--- config.mk ---
export PLATFORM = ihp-sg13g2
export DESIGN_NAME = serial_adder
export DESIGN_NICKNAME = d
export VERILOG_FILES = /design/src/rtl/serial_adder_pkg.sv /design/src/rtl/adder_slice.sv /design/src/rtl/serial_adder.sv
export SDC_FILE = /design/constraint.sdc
export NUM_CORES = 1
export LEC_CHECK = 0
export BUFFER_PORTS_ARGS = -buffer_cell sg13g2_buf_2
export CELL_PAD_IN_SITES_DETAIL_PLACEMENT = 0
export CELL_PAD_IN_SITES_GLOBAL_PLACEMENT = 1
export CORE_MARGIN = 20
export CORE_UTILIZATION = 48
export CTS_CLUSTER_DIAMETER = 200
export DETAILED_ROUTE_END_ITERATION = 10
export PLACE_DENSITY = 0.86
export SYNTH_ARGS = -nofsm -noshare
export SYNTH_HDL_FRONTEND = slang
export SYNTH_SLANG_ARGS = --single-unit
--- constraint.sdc ---
create_clock -name CLK -period 1.9 [get_ports CLK]
set_input_delay 0.19 -clock CLK [delete_from_list [all_inputs] [get_ports CLK]]
set_output_delay 0.19 -clock CLK [all_outputs]
set_load 0.02 [all_outputs]
--- src/rtl/serial_adder_pkg.sv ---
// Shared definitions for the digit-serial adder: FSM states and step/counter sizing.
package serial_adder_pkg;

  typedef enum logic [1:0] {
    IDLE = 2'd0,
    BUSY = 2'd1,
    DONE = 2'd2
  } state_t;

  function automatic int calc_nsteps(input int width, input int digit);
    return (digit < 1) ? 1 : width / digit;
  endfunction

  function automatic int calc_cnt_w(input int width, input int digit);
    return $clog2(calc_nsteps(width, digit) + 1);
  endfunction

endpackage

--- src/rtl/adder_slice.sv ---
// Combinational DIGIT-bit ripple adder; each full adder is two half-adder cells plus an OR.
module adder_slice #(
  parameter int DIGIT = 1
) (
  input  logic [DIGIT-1:0] a,
  input  logic [DIGIT-1:0] b,
  input  logic             cin,
  output logic [DIGIT-1:0] sum,
  output logic             cout
);

  function automatic logic [1:0] half_add(input logic x, input logic y);
    return {x & y, x ^ y};
  endfunction

  logic [1:0] ha1;
  logic [1:0] ha2;
  logic       c;

  always_comb begin
    ha1  = '0;
    ha2  = '0;
    c    = cin;
    sum  = '0;
    for (int i = 0; i < DIGIT; i++) begin
      ha1    = half_add(a[i], b[i]);
      ha2    = half_add(ha1[0], c);
      sum[i] = ha2[0];
      c      = ha1[1] | ha2[1];
    end
    cout = c;
  end

endmodule

--- src/rtl/serial_adder.sv ---
// Digit-serial valid/ready adder: {COUT,S} = A + B + CIN, DIGIT bits per clock, LSB first.
// Optional SERIAL_ADDER_SUB_EN adds SUB (A + ~B + 1) and a signed-overflow flag OVF.
module serial_adder
  import serial_adder_pkg::*;
#(
  parameter int WIDTH = 8,
  parameter int DIGIT = 1
) (
  input  logic             CLK,
  input  logic             RST,
  input  logic             IN_VALID,
  output logic             IN_READY,
  input  logic [WIDTH-1:0] A,
  input  logic [WIDTH-1:0] B,
  input  logic             CIN,
`ifdef SERIAL_ADDER_SUB_EN
  input  logic             SUB,
  output logic             OVF,
`endif
  output logic             OUT_VALID,
  input  logic             OUT_READY,
  output logic [WIDTH-1:0] S,
  output logic             COUT
);

  localparam int NSTEPS = calc_nsteps(WIDTH, DIGIT);
  localparam int CNT_W  = calc_cnt_w(WIDTH, DIGIT);

  if (DIGIT < 1 || DIGIT > WIDTH || (WIDTH % DIGIT) != 0) begin : g_bad_cfg
    $error("serial_adder: DIGIT=%0d must divide WIDTH=%0d", DIGIT, WIDTH);
  end

  state_t             state, state_nxt;
  logic [CNT_W-1:0]   cnt;
  logic [WIDTH-1:0]   a_sh, b_sh, acc, acc_nxt;
  logic [WIDTH-1:0]   b_in;
  logic               cin_in;
  logic               carry;
  logic [DIGIT-1:0]   slice_sum;
  logic               slice_cout;
  logic               accept, last_step;

  // IN_READY is forced low for the whole time RST is asserted
  assign IN_READY  = (state == IDLE) && !RST;
  assign OUT_VALID = (state == DONE);
  assign accept    = IN_VALID && IN_READY;
  assign last_step = (state == BUSY) && (cnt == CNT_W'(NSTEPS - 1));

`ifdef SERIAL_ADDER_SUB_EN
  logic a_msb, b_msb;
  assign b_in   = SUB ? ~B : B;
  assign cin_in = SUB ? 1'b1 : CIN;
`else
  assign b_in   = B;
  assign cin_in = CIN;
`endif

  adder_slice #(.DIGIT(DIGIT)) u_slice (
    .a    (a_sh[DIGIT-1:0]),
    .b    (b_sh[DIGIT-1:0]),
    .cin  (carry),
    .sum  (slice_sum),
    .cout (slice_cout)
  );

  // New digit enters at the top; after NSTEPS shifts acc holds the full sum
  assign acc_nxt = (acc >> DIGIT) | (WIDTH'(slice_sum) << (WIDTH - DIGIT));

  always_comb begin
    state_nxt = state;
    case (state)
      IDLE:    if (accept)    state_nxt = BUSY;
      BUSY:    if (last_step) state_nxt = DONE;
      DONE:    if (OUT_READY) state_nxt = IDLE;
      default:                state_nxt = IDLE;
    endcase
  end

  always_ff @(posedge CLK or posedge RST) begin
    if (RST) state <= IDLE;
    else     state <= state_nxt;
  end

  // Stage boundary: operand capture and per-digit shift (no reset needed, always reloaded)
  always_ff @(posedge CLK) begin
    if (accept) begin
      a_sh  <= A;
      b_sh  <= b_in;
      carry <= cin_in;
`ifdef SERIAL_ADDER_SUB_EN
      a_msb <= A[WIDTH-1];
      b_msb <= b_in[WIDTH-1];
`endif
    end else if (state == BUSY) begin
      a_sh  <= a_sh >> DIGIT;
      b_sh  <= b_sh >> DIGIT;
      carry <= slice_cout;
      acc   <= acc_nxt;
    end
  end

  // Stage boundary: result registers, updated only when the final digit completes
  always_ff @(posedge CLK or posedge RST) begin
    if (RST) begin
      cnt  <= '0;
      S    <= '0;
      COUT <= 1'b0;
`ifdef SERIAL_ADDER_SUB_EN
      OVF  <= 1'b0;
`endif
    end else begin
      if (accept)              cnt <= '0;
      else if (state == BUSY)  cnt <= cnt + CNT_W'(1);
      if (last_step) begin
        S    <= acc_nxt;
        COUT <= slice_cout;
`ifdef SERIAL_ADDER_SUB_EN
        OVF  <= (a_msb == b_msb) && (acc_nxt[WIDTH-1] != a_msb);
`endif
      end
    end
  end

endmodule

==> metrics.md <==
| Metric | Value |
|---|---|
| Outcome | finished clean |
| Initial antenna violation count | 0 |
| First-pass GRT wire length | 7.62 mm |
| Num CTS Buffers | 9 |
| Synth area leader | dfrbpq_1 |
| Slew HR | 88.4% |
| Synthesis-to-layout area growth | 19.5% |
| CTS root buffer | buf_4 |
| Pins over their slew limit | 0 |
| Die height | 119 µm |
| Sequential-to-total area share from yosys stat | 63.6% |
| Clock-pin slew on the worst setup and hold paths | 0.04 ns |
| Tapcell Cnt | 0 |
| Int Pwr | 2.13 mW |
| Setup tns final | 0 ns |
| Cts hold-fix bufs | 0 |
| Placer congestion estimate | 0.489 |
| Count leader, synth | dfrbpq_1 |
| Distinct cells, synth | 22 |
| Top cells by count, synth | dfrbpq_1, nand2_1, mux2_1 |
| DRC errors left | 0 |
| Number of inserted diodes | 0 |
| Worst IR Drop VDD | 3.38 mV |
| Nets | 233 |
| Gr usage total | 5.03% |
| Part of the power in registers | 62.8% |
| Vias in the first global route | 1193 |
| Metal4 wire len | 47 µm |
| Total number of vias | 1146 |
| Yosys top cell area share | 63.6% |
| Area contributors post-synth | dfrbpq_1, mux2_1, nand2_1 |
| Switching power | 0.659 mW |
| Metal2 Wirelength | 2.80 mm |
| Die area | 14200 µm² |
| CP Data Arrival Time | 1.38 ns |
| Clock H-tree levels | 3 |
| Die X | 119 µm |
| Post-CTS Setup Bufs | 0 |
| Skew-Pair Late Insertion Delay | 0.22 ns |
| DRT iter0 DRCs | 62 |
| Hold Path Class | input pin to flip-flop |
| Detailed Routing Iterations Pass 1 | 4 |
| Core Box Area | 5950 µm² |
| Syn avg cell area | 20.7 µm² |
| I/O pin count | 32 |
| Synth Flop Type | dfrbpq_1 |
| Mapped Area | 3000 µm² |
| CP endpoint kind | flip-flop |
| GRT overflow | 0 |
| DR top layer | Metal4 |
| Min Tclk post-route | 1.28 ns |
| Avg WL per Cell | 22.6 µm |
| DRT antenna net count | 0 |
| Unrepaired setup endpoints after global routing | false |
| Layout cell share with drive strength beyond 1 | 19.4% |
| Logic pwr share | 24.7% |
| Req. time, crit path | 2.00 ns |
| PD cells | 776 nW/µm² |
| Max-fanout violation count | 0 |
| Cells after Synth | 145 |
| Gates resized, CTS repair | 0 |
| Largest net degree at the start of global routing | 9 |
| Detailed Route WL | 4.76 mm |
| Final setup viols | 0 |
| Flops & latches, synth | 39 |
| Via-per-instance ratio | 5.43 |
| Leakage dissipation | 164 nW |
| Startpoint types | flip-flop |
| Max Buffers Root-to-Sink | 2 |
| Final hold vios | 0 |
| Initial Utilization | 50.5% |
| IO Port Bufs | 31 |
| Max-Cap Viols | 0 |
| Max FO, Critical Path | 8 |
| Fin Clk Skew | 0.00546 ns |
| FILL cells | 321 |
| Metal3 WL | 1.91 mm |
| CP Class | flip-flop to flip-flop |
| Worst Tran Pin Value | 0.291 ns |
| WHS | 0.124 ns |
| CTS tree | done |
| HPWL after DPL | 3.72 mm |
| Clk network pwr share | 12.5% |
| Max Freq | 0.781 GHz |
| Clock Sinks | 39 |
| Final Cycle Share | 67.4% |
| Synth warn | 1 |
| Switching share of total power | 23.6% |
| Row count | 20 |
routing by layer:
layer | global-route usage, % | vias to the layer above
Metal5 | 0 | -
Metal4 | 0 | 0
Metal3 | 7.32 | 13
Metal2 | 13.6 | 499
Metal1 | - | 634
stage by stage:
step | setup WS (ns) | area, µm² | std cells | total power, mW | util [%]
floorplan | 0.813 | 3170 | 168 | 2.24 | -
global placement | 0.671 | 3450 | 201 | 2.42 | 58.0
detailed placement | 0.635 | 3450 | 201 | 2.46 | 58.0
CTS | 0.630 | 3590 | 211 | 2.82 | 60.3
global route | 0.541 | 3590 | 211 | 2.94 | 60.3
finish | 0.620 | 3590 | 211 | 2.79 | 60.3
worst paths after layout:
kind                                            from                    end  slack, ns  cells after the start
worst min-delay path                            B[7]  b_sh[7]$_SDFFCE_PN0P_       0.12                      3
min in group asynchronous                        RST       S[0]$_DFFE_PP0P_       0.37                      2
worst max-delay path            state[0]$_DFFE_PP0P_       S[2]$_DFFE_PP0P_       0.62                      5
worst max register to register  state[0]$_DFFE_PP0P_       S[2]$_DFFE_PP0P_       0.62                      5
worst min register to register     b_sh[4]$_DFFE_PP_      b_sh[4]$_DFFE_PP_       0.29                      2
max in group asynchronous                        RST       S[1]$_DFFE_PP0P_       1.26                      3
registers in the layout (all words and copies together) (netlist names):
signal	cells
S	8
state	2
b_sh	8
COUT	1
a_sh	8
cnt	4
acc	7
carry	1
worst max-delay path: stages, from the launching register on:
cell and delay [ns]:
dfrbpq_1 0.20, nor2b_2 0.16, nand4_1 0.22, nor2_1 0.14
buf_1 0.23, mux2_1 0.21
logic make-up after synthesis:
group	synth area share, %
other	0.242
DFF	63.6
and+or+nand+nor	13.0
buffers and inverters	2.72
muxes	9.66
AOI/OAI and AO/OA	7.84
xor gates and xnor gates	2.90
final cells by class:
| class | count | area [µm²] | share of cell area, % |
|---|---|---|---|
| flip-flops and latches | 39 | 1910 | 53.2 |
| multi-input cells | 95 | 1010 | 28.0 |
| repair buffers | 41 | 354 | 9.85 |
| tie cells | 24 | 174 | 4.85 |
| clock buffers | 9 | 131 | 3.64 |
| inverters | 2 | 10.9 | 0.303 |
| clock inverters | 1 | 5.44 | 0.152 |
cells in the final DEF, fill, tap and decap left out, drive strengths merged:
master	n
nand4	2
buf	50
xnor2	4
nand3	1
nand2b	3
nor2b	4
and2	1
mux2	16
tiehi	24
nor2	7
a21oi	4
nand2	31
xor2	2
inv	3
nor3	1
a21o	1
o21ai	5
a22oi	13
dfrbpq	39
power groups by stage:
stage | Clock (mW) | Combinational (mW) | Sequential (mW)
floorplan | 0 | 0.466 | 1.77
global placement | 0 | 0.669 | 1.75
detailed placement | 0 | 0.695 | 1.77
CTS | 0.365 | 0.702 | 1.75
global route | 0.395 | 0.762 | 1.78
finish | 0.349 | 0.687 | 1.75
(Power assumes the default switching activity.)
